### config.mk
export PLATFORM = ihp-sg13g2
export DESIGN_NAME = stage_sequencer_flat
export DESIGN_NICKNAME = d
export VERILOG_FILES = /design/src/rtl/stage_sequencer_if.sv /design/src/rtl/stage_sequencer.sv /design/src/flat_wrapper.sv
export SDC_FILE = /design/constraint.sdc
export NUM_CORES = 1
export LEC_CHECK = 0
export ABC_AREA = 0
export BUFFER_PORTS_ARGS = -buffer_cell sg13g2_buf_4
export CORE_MARGIN = 20
export CORE_UTILIZATION = 51
export DETAILED_ROUTE_END_ITERATION = 8
export GPL_TIMING_DRIVEN = 0
export PLACE_DENSITY = 0.82
export SYNTH_ARGS = -nofsm -noshare
export SYNTH_HDL_FRONTEND = slang
export SYNTH_SLANG_ARGS = --single-unit
### constraint.sdc
create_clock -name clk -period 1.3 [get_ports clk]
set_clock_uncertainty 0.05 [all_clocks]
set_input_delay 0.13 -clock clk [delete_from_list [all_inputs] [get_ports clk]]
set_output_delay 0.13 -clock clk [all_outputs]
set_load 0.005 [all_outputs]
### src/rtl/stage_sequencer_if.sv
// Memory request/ack handshakes between the stage sequencer and instruction/data memories.
// Latency: wires only; no storage.
// Backpressure: requests are held until the matching ack; acks have no ready return path.
interface stage_sequencer_if;
    logic imem_req_o;
    logic imem_ack_i;
    logic dmem_req_o;
    logic dmem_we_o;
    logic dmem_ack_i;

    // Sequencer side: issues requests, receives acks
    modport master (
        output imem_req_o,
        output dmem_req_o,
        output dmem_we_o,
        input  imem_ack_i,
        input  dmem_ack_i
    );

    // Memory side: receives requests, returns acks
    modport slave (
        input  imem_req_o,
        input  dmem_req_o,
        input  dmem_we_o,
        output imem_ack_i,
        output dmem_ack_i
    );
endinterface

### src/rtl/stage_sequencer.sv
// Multi-cycle FETCH/DECODE/EXECUTE/MEMORY/WRITEBACK control FSM with per-stage strobes and retire counter.
// Latency: FETCH and MEMORY take one cycle plus ack wait; other stages are exactly one cycle.
// Backpressure: requests are held until ack; STAGE_SEQ_TIMEOUT_EN bounds each wait and faults to HALT.
module stage_sequencer #(
    parameter int unsigned TIMEOUT_CYCLES = 255,
    parameter int unsigned CNT_W          = 32
) (
    input  logic                 clk,
    input  logic                 reset,
    input  logic                 run_i,
    input  logic [31:0]          ir_i,
    stage_sequencer_if.master    bus,
    output logic [2:0]           stage_o,
    output logic                 ir_load_o,
    output logic                 readin_a_o,
    output logic                 readin_b_o,
    output logic                 readin_pass_o,
    output logic                 rf_we_o,
    output logic                 retire_o,
    output logic [CNT_W-1:0]     instret_o,
    output logic                 halt_o,
    output logic                 fault_o
);

    typedef enum logic [2:0] {
        IDLE      = 3'd0,
        FETCH     = 3'd1,
        DECODE    = 3'd2,
        EXECUTE   = 3'd3,
        MEMORY    = 3'd4,
        WRITEBACK = 3'd5,
        HALT      = 3'd6,
        BAD       = 3'd7
    } state_t;

    localparam logic [6:0] OP_LOAD   = 7'b0000011;
    localparam logic [6:0] OP_STORE  = 7'b0100011;
    localparam logic [6:0] OP_SYSTEM = 7'b1110011;
    localparam logic [6:0] OP_BRANCH = 7'b1100011;

    // A zero timeout would fault before any memory could answer
    if (TIMEOUT_CYCLES < 1) begin : g_bad_timeout
        $error("stage_sequencer: TIMEOUT_CYCLES must be at least 1");
    end

    state_t           state_q, state_d;
    logic [CNT_W-1:0] instret_q, instret_d;
    logic             imem_req, dmem_req, dmem_we;
    logic             is_store;
    logic [19:0]      ir_unused;

    // Only opcode and rd are consumed here; the rest of the IR belongs to decode
    assign ir_unused = ir_i[31:12];
    assign is_store  = (ir_i[6:0] == OP_STORE);

`ifdef STAGE_SEQ_TIMEOUT_EN
    localparam int unsigned WAIT_W = (TIMEOUT_CYCLES > 1) ? $clog2(TIMEOUT_CYCLES + 1) : 1;
    localparam logic [WAIT_W-1:0] WAIT_LAST = WAIT_W'(TIMEOUT_CYCLES - 1);

    logic [WAIT_W-1:0] wait_cnt_q, wait_cnt_d;
    logic              fault_q, fault_d;
    logic              waiting, acked;

    assign waiting = (state_q == FETCH) || (state_q == MEMORY);
    assign acked   = ((state_q == FETCH) && bus.imem_ack_i) || ((state_q == MEMORY) && bus.dmem_ack_i);

    // Wait counter is zero outside FETCH/MEMORY and after any ack, so every wait starts fresh
    always_comb begin
        wait_cnt_d = '0;
        fault_d    = fault_q;
        if (waiting && !acked) begin
            wait_cnt_d = wait_cnt_q + WAIT_W'(1);
            if (wait_cnt_q == WAIT_LAST) begin
                fault_d = 1'b1;
            end
        end
    end

    // Timeout state: wait counter and sticky fault flag
    always_ff @(posedge clk or posedge reset) begin
        if (reset) begin
            wait_cnt_q <= '0;
            fault_q    <= 1'b0;
        end else begin
            wait_cnt_q <= wait_cnt_d;
            fault_q    <= fault_d;
        end
    end

    assign fault_o = fault_q;
`else
    assign fault_o = 1'b0;
`endif

    // Next-state and combinational strobes decoded from state, opcode and acks
    always_comb begin
        state_d       = state_q;
        imem_req      = 1'b0;
        dmem_req      = 1'b0;
        dmem_we       = 1'b0;
        ir_load_o     = 1'b0;
        readin_a_o    = 1'b0;
        readin_b_o    = 1'b0;
        readin_pass_o = 1'b0;
        rf_we_o       = 1'b0;
        retire_o      = 1'b0;
        halt_o        = 1'b0;
        case (state_q)
            IDLE: begin
                if (run_i) state_d = FETCH;
            end
            FETCH: begin
                imem_req = 1'b1;
                if (bus.imem_ack_i) begin
                    ir_load_o = 1'b1;
                    state_d   = DECODE;
                end
`ifdef STAGE_SEQ_TIMEOUT_EN
                else if (wait_cnt_q == WAIT_LAST) begin
                    state_d = HALT;
                end
`endif
            end
            DECODE: begin
                readin_a_o    = 1'b1;
                readin_b_o    = 1'b1;
                readin_pass_o = 1'b1;
                state_d       = EXECUTE;
            end
            EXECUTE: begin
                case (ir_i[6:0])
                    OP_LOAD, OP_STORE: state_d = MEMORY;
                    OP_SYSTEM: begin
                        retire_o = 1'b1;
                        state_d  = HALT;
                    end
                    OP_BRANCH: begin
                        retire_o = 1'b1;
                        state_d  = run_i ? FETCH : IDLE;
                    end
                    default: state_d = WRITEBACK;
                endcase
            end
            MEMORY: begin
                dmem_req = 1'b1;
                dmem_we  = is_store;
                if (bus.dmem_ack_i) begin
                    if (is_store) begin
                        retire_o = 1'b1;
                        state_d  = run_i ? FETCH : IDLE;
                    end else begin
                        state_d = WRITEBACK;
                    end
                end
`ifdef STAGE_SEQ_TIMEOUT_EN
                else if (wait_cnt_q == WAIT_LAST) begin
                    state_d = HALT;
                end
`endif
            end
            WRITEBACK: begin
                rf_we_o  = (ir_i[11:7] != 5'd0);
                retire_o = 1'b1;
                state_d  = run_i ? FETCH : IDLE;
            end
            HALT: begin
                halt_o = 1'b1;
            end
            default: state_d = IDLE;
        endcase
    end

    assign instret_d = instret_q + CNT_W'(retire_o);

    // State register and retired-instruction counter
    always_ff @(posedge clk or posedge reset) begin
        if (reset) begin
            state_q   <= IDLE;
            instret_q <= '0;
        end else begin
            state_q   <= state_d;
            instret_q <= instret_d;
        end
    end

    assign bus.imem_req_o = imem_req;
    assign bus.dmem_req_o = dmem_req;
    assign bus.dmem_we_o  = dmem_we;
    assign stage_o        = state_q;
    assign instret_o      = instret_q;

endmodule

### src/flat_wrapper.sv
// flat-port wrapper written by rule: the top's interface ports become plain ports
module stage_sequencer_flat 
#(
    parameter int unsigned TIMEOUT_CYCLES = 255,
    parameter int unsigned CNT_W          = 32
)
  (clk, reset, run_i, ir_i, stage_o, ir_load_o, readin_a_o, readin_b_o, readin_pass_o, rf_we_o, retire_o, instret_o, halt_o, fault_o, bus_imem_req_o, bus_dmem_req_o, bus_dmem_we_o, bus_imem_ack_i, bus_dmem_ack_i);
  stage_sequencer_if bus_i ();
  input  logic clk;
  input  logic reset;
  input  logic run_i;
  input  logic [31:0] ir_i;
  output logic [2:0] stage_o;
  output logic ir_load_o;
  output logic readin_a_o;
  output logic readin_b_o;
  output logic readin_pass_o;
  output logic rf_we_o;
  output logic retire_o;
  output logic [CNT_W-1:0] instret_o;
  output logic halt_o;
  output logic fault_o;
  output wire logic [$bits(bus_i.imem_req_o)-1:0] bus_imem_req_o;
  output wire logic [$bits(bus_i.dmem_req_o)-1:0] bus_dmem_req_o;
  output wire logic [$bits(bus_i.dmem_we_o)-1:0] bus_dmem_we_o;
  input wire logic [$bits(bus_i.imem_ack_i)-1:0] bus_imem_ack_i;
  input wire logic [$bits(bus_i.dmem_ack_i)-1:0] bus_dmem_ack_i;
  assign bus_imem_req_o = bus_i.imem_req_o;
  assign bus_dmem_req_o = bus_i.dmem_req_o;
  assign bus_dmem_we_o = bus_i.dmem_we_o;
  assign bus_i.imem_ack_i = bus_imem_ack_i;
  assign bus_i.dmem_ack_i = bus_dmem_ack_i;
  stage_sequencer #(.TIMEOUT_CYCLES(TIMEOUT_CYCLES), .CNT_W(CNT_W)) u_core (.clk(clk), .reset(reset), .run_i(run_i), .ir_i(ir_i), .bus(bus_i), .stage_o(stage_o), .ir_load_o(ir_load_o), .readin_a_o(readin_a_o), .readin_b_o(readin_b_o), .readin_pass_o(readin_pass_o), .rf_we_o(rf_we_o), .retire_o(retire_o), .instret_o(instret_o), .halt_o(halt_o), .fault_o(fault_o));
endmodule
== After elaboration in Yosys (flattened, before gate mapping) ==
Index checks and enable logic that the tools add are counted.
Cells by class
  equality and inequality tests: 13
  reduce and logical (&&, ||, !) cells: 5
  bitwise logic cells: 1
  add/subtract/negate cells: 1
  muxes and demuxes: 19
Operators by type and width (number)
  $add 32x1->32: 1
  $pmux 3 s7: 1
  $eq 7x7->1 const B: 2
  $mux 1: 12
  $mux 3: 4
  $eq 3x3->1 const B: 3
  $pmux 3 s3: 1
  $eq 7x2->1 const B: 1
  $eq 7x6->1 const B: 1
  $eq 3x2->1 const B: 2
  $ne 2x2->1 const B: 3
  $reduce_bool 5->1: 1
  $reduce_and 4->1: 1
  $reduce_or 2->1: 2
  $eq 3x1->1 const B: 1
  $logic_not 3->1: 1
  $pmux 1 s3: 1
  $not 1->1: 1
Word-level totals
  flip-flop bits (word level): 35
  output and inout port bits: 46
  input port bits: 37

== Longest topological paths before layout ==
Gate-level depths: netlist (run 1).
  depth in word-level cells: 5
  depth in mapped cells: 8
  mapped depth without buffers: 5

== Least setup slack after synthesis (run 1) ==
OpenSTA, ideal clock, no wires.
  path type: reg2reg
  start: reg u_core.instret_q[16] (netlist: u_core.instret_o[16])
  end: reg u_core.instret_q[27] (netlist: u_core.instret_o[27])
  cell stages (with the launch flop): 7
  slack: 0.097 ns
  library setup time: 0.123 ns
  arrival time: 1.029 ns
  path through: dfrbpq_1 > and4_1 > and4_1 > buf_1 > nand4_1 > a21oi_2 > xor2_1
On the way
  cells in the longest elaborated chain, start to end: 1
Ends and longest elaborated chain
  start: declaration: RTL line stage_sequencer.sv:47  | logic [CNT_W-1:0] instret_q, instret_d;
  start signal: assignment: RTL line stage_sequencer.sv:182  | instret_q <= instret_d;
  $add 32x1->32: RTL line stage_sequencer.sv:173  | assign instret_d = instret_q + CNT_W'(retire_o);
  net u_core.instret_d[27]: RTL line stage_sequencer.sv:47
The timed path passes the listed nets, and every way through them passes these cells.
A chain may end at the register's enable or synchronous reset.

== Final worst setup path (run 1) ==
  start: reg u_core.instret_q[9] (netlist: u_core.instret_o[9])
  end: reg u_core.instret_q[28] (netlist: u_core.instret_o[28])
Same word-level chain as after synthesis.

==> run_results.csv, run 1 <==
group,metric,value,unit
outcome,outcome,"finished with violations",
outcome,violations,"negative setup slack",
detailed_routing,wirelength,9.10,mm
finish,area_delta_synth_final,42.4,%
detailed_routing,vias,1942,
pwr,ir_drop,12.2,mV
sta,setup_viol,2,
clocking,cts_max_path_buffers,2,
pwr,cellLeakagePower,141,nW
worst_setup_path,cp_num_buf_inv,2,
detailed_routing,drc,0,
pwr,internal_power,2.34,mW
logic_synthesis,synth-compound-area-share,0.138,
logic_synthesis,ys_warn_count,1,
worst_setup_path,start_kind,"flip-flop",
sta,finalWorstSetupSlack,-32.3,ps
worst_setup_path,crit_family,"simple AND/OR/NAND/NOR gates",
worst_setup_path,crit_path_start,"u_core.instret_o[9]",
pwr,power_density,587,nW/um2
finish,drive_gt1_frac,0.443,
floorplanning,ios,83,
place,dpl.hpwl,6.14,mm
detailed_routing,antenna_left,0,
finish,layout_commonest_cell,"buf_4",
floorplanning,dieWidth,125,um
pwr,pwr-share-clk,0.172,
global_routing,grt-ovfl-total,0,
worst_setup_path,critPathKind,"reg2reg",
floorplanning,taps,0,
finish,antennaDiodeCount,0,
logic_synthesis,synthMuxAreaShare,0,
floorplanning,die_y,125,um
pwr,power,3.09,mW
worst_setup_path,required,1340,ps
worst_setup_path,crit_chain,"nand3_1 -> nor3_2 -> buf_2 -> buf_4 -> nand3_1 -> a21oi_2 -> xor2_1",
worst_setup_path,cp_max_fo,8,
logic_synthesis,syn-num-nets,246,
worst_setup_path,slowest_stage,"dfrbpq_1",
floorplanning,design.die.area,15700,um2
clocking,root_buffer,"buf_4",
job,cap_violations,0,
sta,slew_viol_final,0,
worst_setup_path,max_stage_delay,220,ps
worst_setup_path,cp_common_cell,"nand3_1",
sta,drv_fanout,0,
logic_synthesis,synth_xor_area_frac,0.126,
global_routing,grt_pass1_wl,13.7,mm
finish,fin_nets,350,
floorplanning,core,6740,um2
logic_synthesis,yosys.area_share.simple,0.201,
worst_setup_path,reg2reg_from,"u_core.instret_o[9]",
sta,worst-slew-pin-transition,238,ps
sta,rsz0062_at_grt,"yes",
worst_setup_path,cp_data_arrival_time,1370,ps
worst_hold_path,min_path_type,"in2reg",
detailed_routing,viasPerCell,6.15,
clocking,cts_tree,"built",
place,placement.io_buffers,61,
sta,max-slew-margin-rel,0.905,
clocking,insertion_delay,230,ps
detailed_routing,drt_pass1_iterations,4,
global_routing,grt_usage,0.0802,
logic_synthesis,seq_area_frac_synth,0.464,
global_routing,grt_start_max_net_pins,9,
detailed_routing,wirelength_metal2,5.29,mm
finish,stdcell_count,316,
pwr,p_switching,0.751,mW
finish,final_cell_mix,"76 x buf_4, 30 x xor2_1, 23 x dfrbpq_1",
clocking,clkTransAtPathRegs,40,ps
sta,max_freq,751,MHz
detailed_routing,drt_iter0_markers,75,
pwr,pwr-share-comb,0.280,
logic_synthesis,syn_area,3700,um2
logic_synthesis,yosys.cell_types.count,32,
sta,final_hold_viol_count,0,
worst_setup_path,worst_setup_path_end_kind,"flip-flop",
clocking,clock-sinks,35,
pwr,switching_share,0.243,
worst_hold_path,hold_path_depth,3,
finish,fill_cells,267,
floorplanning,start_util,0.548,
sta,min_period,1330,ps
detailed_routing,wire_per_inst,28.8,um
worst_setup_path,critical_path_cell_count,7,
logic_synthesis,syn_avg_cell_area,17.7,um2
pwr,pwr-share-seq,0.549,
logic_synthesis,synth_comb_area_leader,"simple AND/OR/NAND/NOR gates",
detailed_routing,wl_metal4,292,um
place,place_inst,283,
global_routing,grt_pass1_vias,1919,
clocking,ctsHoldBuffers,0,
logic_synthesis,ys_seq_elements,35,
global_routing,antenna_found_initial,0,
worst_setup_path,r2r_cells,7,
sta,finalCritPeriodShare,1.02,
detailed_routing,wl_metal3,3.52,mm
clocking,cts_max_level,3,
place,gp_congestion,0.506,
worst_hold_path,holdCritStartpoint,"ir_i[6]",
clocking,numCtsBuffers,9,
floorplanning,num_rows,21,
logic_synthesis,syn_inst,209,
==> flip-flops by register name, summed over array words and instances (netlist names) <==
| signal | flops |
|---|---|
| u_core.instret_o | 32 |
| u_core.stage_o | 3 |
==> Yosys cell counts (all sizes together) <==
| library cell | number | area (um2) |
|---|---|---|
| and2 | 4 | 36.3 |
| buf | 13 | 210 |
| nor4 | 3 | 32.7 |
| nand2b | 2 | 23.6 |
| a21o | 2 | 25.4 |
| nor2b | 3 | 27.2 |
| and3 | 2 | 25.4 |
| or2 | 3 | 27.2 |
| and4 | 6 | 87.1 |
| xnor2 | 2 | 29.0 |
| nand4 | 11 | 120 |
| a21oi | 34 | 412 |
| o21ai | 4 | 36.3 |
| a22oi | 2 | 21.7 |
| nand3 | 11 | 99.8 |
| nor2 | 4 | 29.0 |
| nand3b | 1 | 12.7 |
| nand2 | 18 | 131 |
| a221oi | 1 | 14.5 |
| dfrbpq | 35 | 1710 |
| or4 | 2 | 29.0 |
| inv | 9 | 49.0 |
| tielo | 1 | 7.26 |
| xor2 | 30 | 435 |
| nor3 | 6 | 61.7 |
==> power by group through the flow <==
stage          Combinational [mW]  Sequential (mW)  Clock (mW)
3_3_place_gp                0.622             1.74           0
3_5_place_dp                0.646             1.75           0
5_1_grt                     0.941             1.70       0.578
4_1_cts                     0.748             1.72       0.534
6_report                    0.864             1.70       0.532
2_1_floorplan               0.295             1.72           0
==> worst register-to-register path: stages (launching register included) <==
cell	delay, ps
dfrbpq_1	220
nand3_1	170
nor3_2	160
buf_2	130
buf_4	120
nand3_1	120
a21oi_2	100
xor2_1	130
==> per-stage QoR <==
step / worst slack [ps] / utilization / area (um2) / setup TNS (ps) / hold WS (ps)
finish: -32.3 / 0.781 / 5270 / -52.1 / 113
global route: -95.7 / 0.781 / 5270 / -1130 / 118
CTS: -69.9 / 0.766 / 5170 / -668 / 103
detailed placement: -267 / 0.694 / 4680 / -4440 / 222
global placement: -141 / 0.680 / 4580 / -1310 / 219
floorplan: 97.4 / - / 3700 / 0 / 213
==> final timing paths <==
kind,to,slack [ps]
max,u_core.instret_o[28],-30
min,u_core.stage_o[2],110
max reg2reg,u_core.instret_o[28],-30
min reg2reg,u_core.instret_o[31],230
max in group asynchronous,u_core.instret_o[0],440
min in group asynchronous,u_core.instret_o[24],190
==> kinds of logic after synthesis <==
| logic type | Yosys count |
|---|---|
| compound gates | 43 |
| xor+xnor | 32 |
| buf+inv | 22 |
| flops | 35 |
| other cells | 1 |
| simple gates | 76 |
==> layer usage <==
| layer | global-route usage | up-vias | part of all wire |
|---|---|---|---|
| Metal1 | - | 966 | - |
| Metal3 | 0.113 | 57 | 0.39 |
| Metal2 | 0.222 | 919 | 0.58 |
| Metal5 | 0 | - | 0 |
| Metal4 | 0 | 0 | 0.032 |
==> area by class of cell <==
cell class	count	area (um2)	share of cell area
timing repair buffer	96	1400	0.265
tie	1	7.26	0.00138
sequential	35	1740	0.330
inverter	9	50.8	0.00965
buffer	10	147	0.0279
clock inverter	5	27.2	0.00517
clock buffer	9	131	0.0248
multi-input combinational	151	1770	0.337
==> what timing repair did <==
item                                    in CTS  in global routing
setup buffers                               17                  7
endpoints found under the setup margin      23                 40
pin swaps                                    8                 10
resized for setup                           40                 23
Power figures use the tool's default switching activity.
==> inputs of run 2 (changes only) <==
--- a/config.mk
+++ b/config.mk
@@ -12,6 +12,7 @@
 export DETAILED_ROUTE_END_ITERATION = 8
 export GPL_TIMING_DRIVEN = 0
 export PLACE_DENSITY = 0.82
+export REMOVE_ABC_BUFFERS = 1
 export SYNTH_ARGS = -nofsm -noshare
 export SYNTH_HDL_FRONTEND = slang
 export SYNTH_SLANG_ARGS = --single-unit
==> run_results.csv, run 2 (synthesized netlist as in run 1, its figures left out) <==
group,metric,value,unit
worst_setup_path,cp_max_fo,8,
place,place_inst,276,
sta,min_period,1250,ps
worst_setup_path,reg2reg_from,"u_core.instret_o[9]",
global_routing,antenna_found_initial,0,
job,cap_violations,0,
detailed_routing,antenna_left,0,
global_routing,grt-ovfl-total,0,
finish,largest_reg_flops,32,
pwr,cellLeakagePower,151,nW
detailed_routing,drc,0,
clocking,clkTransAtPathRegs,40,ps
sta,worst-slew-pin-transition,255,ps
sta,max-slew-margin-rel,0.898,
sta,slew_viol_final,0,
floorplanning,start_util,0.548,
sta,setup_viol,0,
worst_hold_path,holdCritStartpoint,"ir_i[6]",
worst_hold_path,min_path_type,"in2reg",
clocking,cts_max_path_buffers,2,
global_routing,grt_pass1_wl,12.3,mm
worst_setup_path,r2r_cells,7,
sta,finalWorstSetupSlack,47.0,ps
floorplanning,design.die.area,15700,um2
detailed_routing,viasPerCell,5.90,
clocking,clock-sinks,35,
sta,rsz0062_at_grt,"yes",
pwr,power_density,598,nW/um2
clocking,root_buffer,"buf_4",
worst_setup_path,cp_data_arrival_time,1300,ps
clocking,insertion_delay,220,ps
floorplanning,die_y,125,um
finish,antennaDiodeCount,0,
place,place_area,4510,um2
finish,layout_commonest_cell,"buf_4",
detailed_routing,vias,1865,
worst_setup_path,critPathKind,"reg2reg",
clocking,numCtsBuffers,9,
sta,setup-tns-final,0,ps
outcome,outcome,"completed",
finish,drive_gt1_frac,0.421,
finish,finalCoreUtilization,0.755,
global_routing,grt_usage,0.0715,
floorplanning,taps,0,
detailed_routing,wire_per_inst,25.8,um
sta,drv_fanout,0,
floorplanning,num_rows,21,
finish,area_delta_synth_final,37.8,%
clocking,cts_max_level,3,
floorplanning,core,6740,um2
finish,final_cell_mix,"73 x buf_4, 30 x xor2_1, 28 x buf_1",
place,dpl.hpwl,5.79,mm
pwr,power,3.05,mW
worst_setup_path,start_kind,"flip-flop",
finish,final_cell_area,5090,um2
clocking,cts_tree,"built",
worst_setup_path,worst_setup_path_end_kind,"flip-flop",
sta,final_hold_viol_count,0,
detailed_routing,drt_pass1_iterations,4,
finish,fin_nets,350,
place,gp_congestion,0.509,
pwr,ir_drop,7.22,mV
worst_setup_path,crit_path_start,"u_core.instret_o[9]",
sta,holdWs,90.7,ps
sta,max_freq,798,MHz
global_routing,grt_start_max_net_pins,9,
floorplanning,ios,83,
global_routing,grt_pass1_vias,1819,
place,placement.io_buffers,61,
floorplanning,dieWidth,125,um
finish,stdcell_count,316,
sta,finalCritPeriodShare,0.964,
worst_hold_path,hold_path_depth,3,
place,pre_cts_ws,-370,ps
detailed_routing,wirelength,8.15,mm
worst_setup_path,required,1350,ps
detailed_routing,drt_iter0_markers,80,
run 2: report_power, final:
| group | switching, mW | internal [mW] |
|---|---|---|
| Clock | 0.245 | 0.265 |
| Combinational | 0.365 | 0.445 |
| Sequential | 0.0902 | 1.64 |
run 2: final timing paths:
check,endpoint,slack [ps]
worst max register to register,u_core.instret_o[21],50
worst min-delay path,u_core.stage_o[2],90
max in group asynchronous,u_core.instret_o[26],400
worst min register to register,u_core.instret_o[31],230
min in group asynchronous,u_core.instret_o[29],210
worst max-delay path,u_core.instret_o[21],50
run 2: critical path, cell delays in order (launching register included):
cell and delay, ps:
dfrbpq_1 220, nand3_1 130, nor3_2 150, buf_8 120, buf_2 120, nand4_1 140
a21oi_2 90, xor2_1 100
run 2: timing repair:
action / 4_1_cts / 5_1_grt
gates resized for setup: 40 / 20
endpoints found under the setup margin: 26 / 28
pin swaps: 5 / 11
hold buffers: 0 / 0
setup buffers: 16 / 13
run 2: layer usage:
layer	wire, um	vias up	GRT usage
Metal4	183	0	0
Metal2	4890	857	0.201
Metal3	3080	39	0.0982
Metal1	-	969	-
Metal5	0	-	0
run 2: layout make-up:
cell class	instances	area (um2)
repair buffers	106	1380
tie cells	1	7.26
flip-flops and latches	35	1740
fillers	266	1650
inverters	9	49.0
clock inverters	5	27.2
clock buffers	9	131
multi-input cells	151	1770
==> inputs of run 3 (changes only) <==
--- a/config.mk
+++ b/config.mk
@@ -10,7 +10,8 @@
 export CORE_MARGIN = 20
 export CORE_UTILIZATION = 51
 export DETAILED_ROUTE_END_ITERATION = 8
-export GPL_TIMING_DRIVEN = 0
+export GPL_ROUTABILITY_DRIVEN = 0
+export HOLD_SLACK_MARGIN = 0.03
 export PLACE_DENSITY = 0.82
 export REMOVE_ABC_BUFFERS = 1
 export SYNTH_ARGS = -nofsm -noshare
==> run_results.csv, run 3 (synthesized netlist as in run 1, its figures left out) <==
group,metric,value,unit
detailed_routing,viasPerCell,5.81,
detailed_routing,drt_iter0_markers,95,
global_routing,antenna_found_initial,0,
outcome,outcome,"completed",
global_routing,grt_usage,0.0701,
worst_setup_path,critPathKind,"reg2out",
sta,slew_viol_final,0,
sta,final_hold_viol_count,0,
floorplanning,design.die.area,15700,um2
pwr,power_density,592,nW/um2
sta,max-slew-margin-rel,0.905,
finish,layout_commonest_cell,"buf_4",
floorplanning,dieWidth,125,um
finish,fin_nets,358,
sta,drv_fanout,0,
detailed_routing,vias,1884,
clocking,clkTransAtPathRegs,40,ps
clocking,numCtsBuffers,9,
clocking,cts_max_level,3,
detailed_routing,wirelength_metal2,4.75,mm
sta,finalWorstSetupSlack,49.7,ps
finish,antennaDiodeCount,0,
place,dpl.hpwl,6.28,mm
detailed_routing,wirelength,7.95,mm
worst_setup_path,cp_data_arrival_time,1070,ps
clocking,insertion_delay,220,ps
detailed_routing,antenna_left,0,
worst_setup_path,cp_max_fo,6,
place,place_inst,298,
sta,finalCritPeriodShare,0.962,
sta,setup_viol,0,
clocking,cts_max_path_buffers,2,
global_routing,grt_pass1_vias,1872,
finish,largest_reg_flops,32,
sta,setup-tns-final,0,ps
pwr,cellLeakagePower,146,nW
floorplanning,taps,0,
job,cap_violations,0,
sta,max_freq,800,MHz
global_routing,grt-ovfl-total,0,
finish,stdcell_count,324,
detailed_routing,wl_metal4,200,um
pwr,ir_drop,6.08,mV
floorplanning,die_y,125,um
finish,final_cell_mix,"76 x buf_4, 38 x buf_1, 34 x dfrbpq_1",
floorplanning,core,6740,um2
finish,drive_gt1_frac,0.346,
sta,min_period,1250,ps
floorplanning,ios,83,
detailed_routing,drt_pass1_iterations,4,
worst_setup_path,required,1120,ps
detailed_routing,drc,0,
clocking,ctsHoldBuffers,0,
finish,area_delta_synth_final,36.3,%
sta,worst-slew-pin-transition,239,ps
finish,finalCoreUtilization,0.747,
worst_hold_path,min_path_type,"in2reg",
pwr,power,2.98,mW
clocking,clock-sinks,35,
worst_setup_path,start_kind,"flip-flop",
detailed_routing,wl_metal3,3.00,mm
floorplanning,num_rows,21,
clocking,cts_tree,"built",
place,placement.io_buffers,61,
global_routing,grt_start_max_net_pins,9,
floorplanning,start_util,0.548,
clocking,root_buffer,"buf_4",
worst_setup_path,worst_setup_path_end_kind,"output port",
finish,fill_cells,303,
global_routing,grt_pass1_wl,12.3,mm
sta,rsz0062_at_grt,"yes",
detailed_routing,wire_per_inst,24.5,um
place,pre_cts_ws,0.538,ps
[run 3: cell types whose count changed in the layout (fill, tap and decap cells not counted), sizes merged]
cell and delta:
buf +8
[run 3: stage by stage]
step | cell area [um2] | hold slack (ps)
CTS | 4870 | 89.5
global route | 5040 | 117
floorplan | 3490 | 213
finish | 5040 | 96.8
detailed placement | 4710 | 226
global placement | 4710 | 219
[run 3: final timing paths]
path / start / end / slack [ps] / depth (start not counted)
worst max-delay path: u_core.stage_o[2] / retire_o / 50 / 6
worst min-delay path: ir_i[6] / u_core.stage_o[2] / 100 / 3
worst max register to register: u_core.stage_o[2] / u_core.instret_o[11] / 60 / 6
worst min register to register: u_core.instret_o[31] / u_core.instret_o[31] / 230 / 1
max in group asynchronous: reset / u_core.instret_o[19] / 730 / 3
min in group asynchronous: reset / u_core.instret_o[6] / 160 / 2
[run 3: worst max-delay path, stage by stage, from the launching register on]
cell	delay (ps)
dfrbpq_2	190
nand3b_1	140
or4_1	220
buf_2	90
buf_8	80
nand2_2	50
buf_8	80
[run 3: metal layers]
metal   vias up  track usage  part of all wire
Metal1      990            -                 -
Metal2      846        0.201              0.60
Metal3       48       0.0932              0.38
Metal4        0     0.000600             0.025
Metal5        -            0                 0
[run 3: timing repair]
action                                  4_1_cts  5_1_grt
pin swaps                                     0        3
resized for setup                             0       22
endpoints found under the setup margin        1       31
setup buffers                                 1       11
cloned                                        0        0
[run 3: power breakdown]
group,internal (mW),switching (mW),total (mW)
Combinational,0.413,0.396,0.809
Sequential,1.62,0.0414,1.66
Clock,0.265,0.249,0.514
[run 3: cell type report]
cell class / instances / area (um2) / share of cell area
sequential: 35 / 1720 / 0.341
clock inverter: 5 / 27.2 / 0.00540
inverter: 9 / 50.8 / 0.0101
clock buffer: 9 / 131 / 0.0259
multi-input combinational: 151 / 1730 / 0.344
tie: 1 / 7.26 / 0.00144
timing repair buffer: 114 / 1370 / 0.273
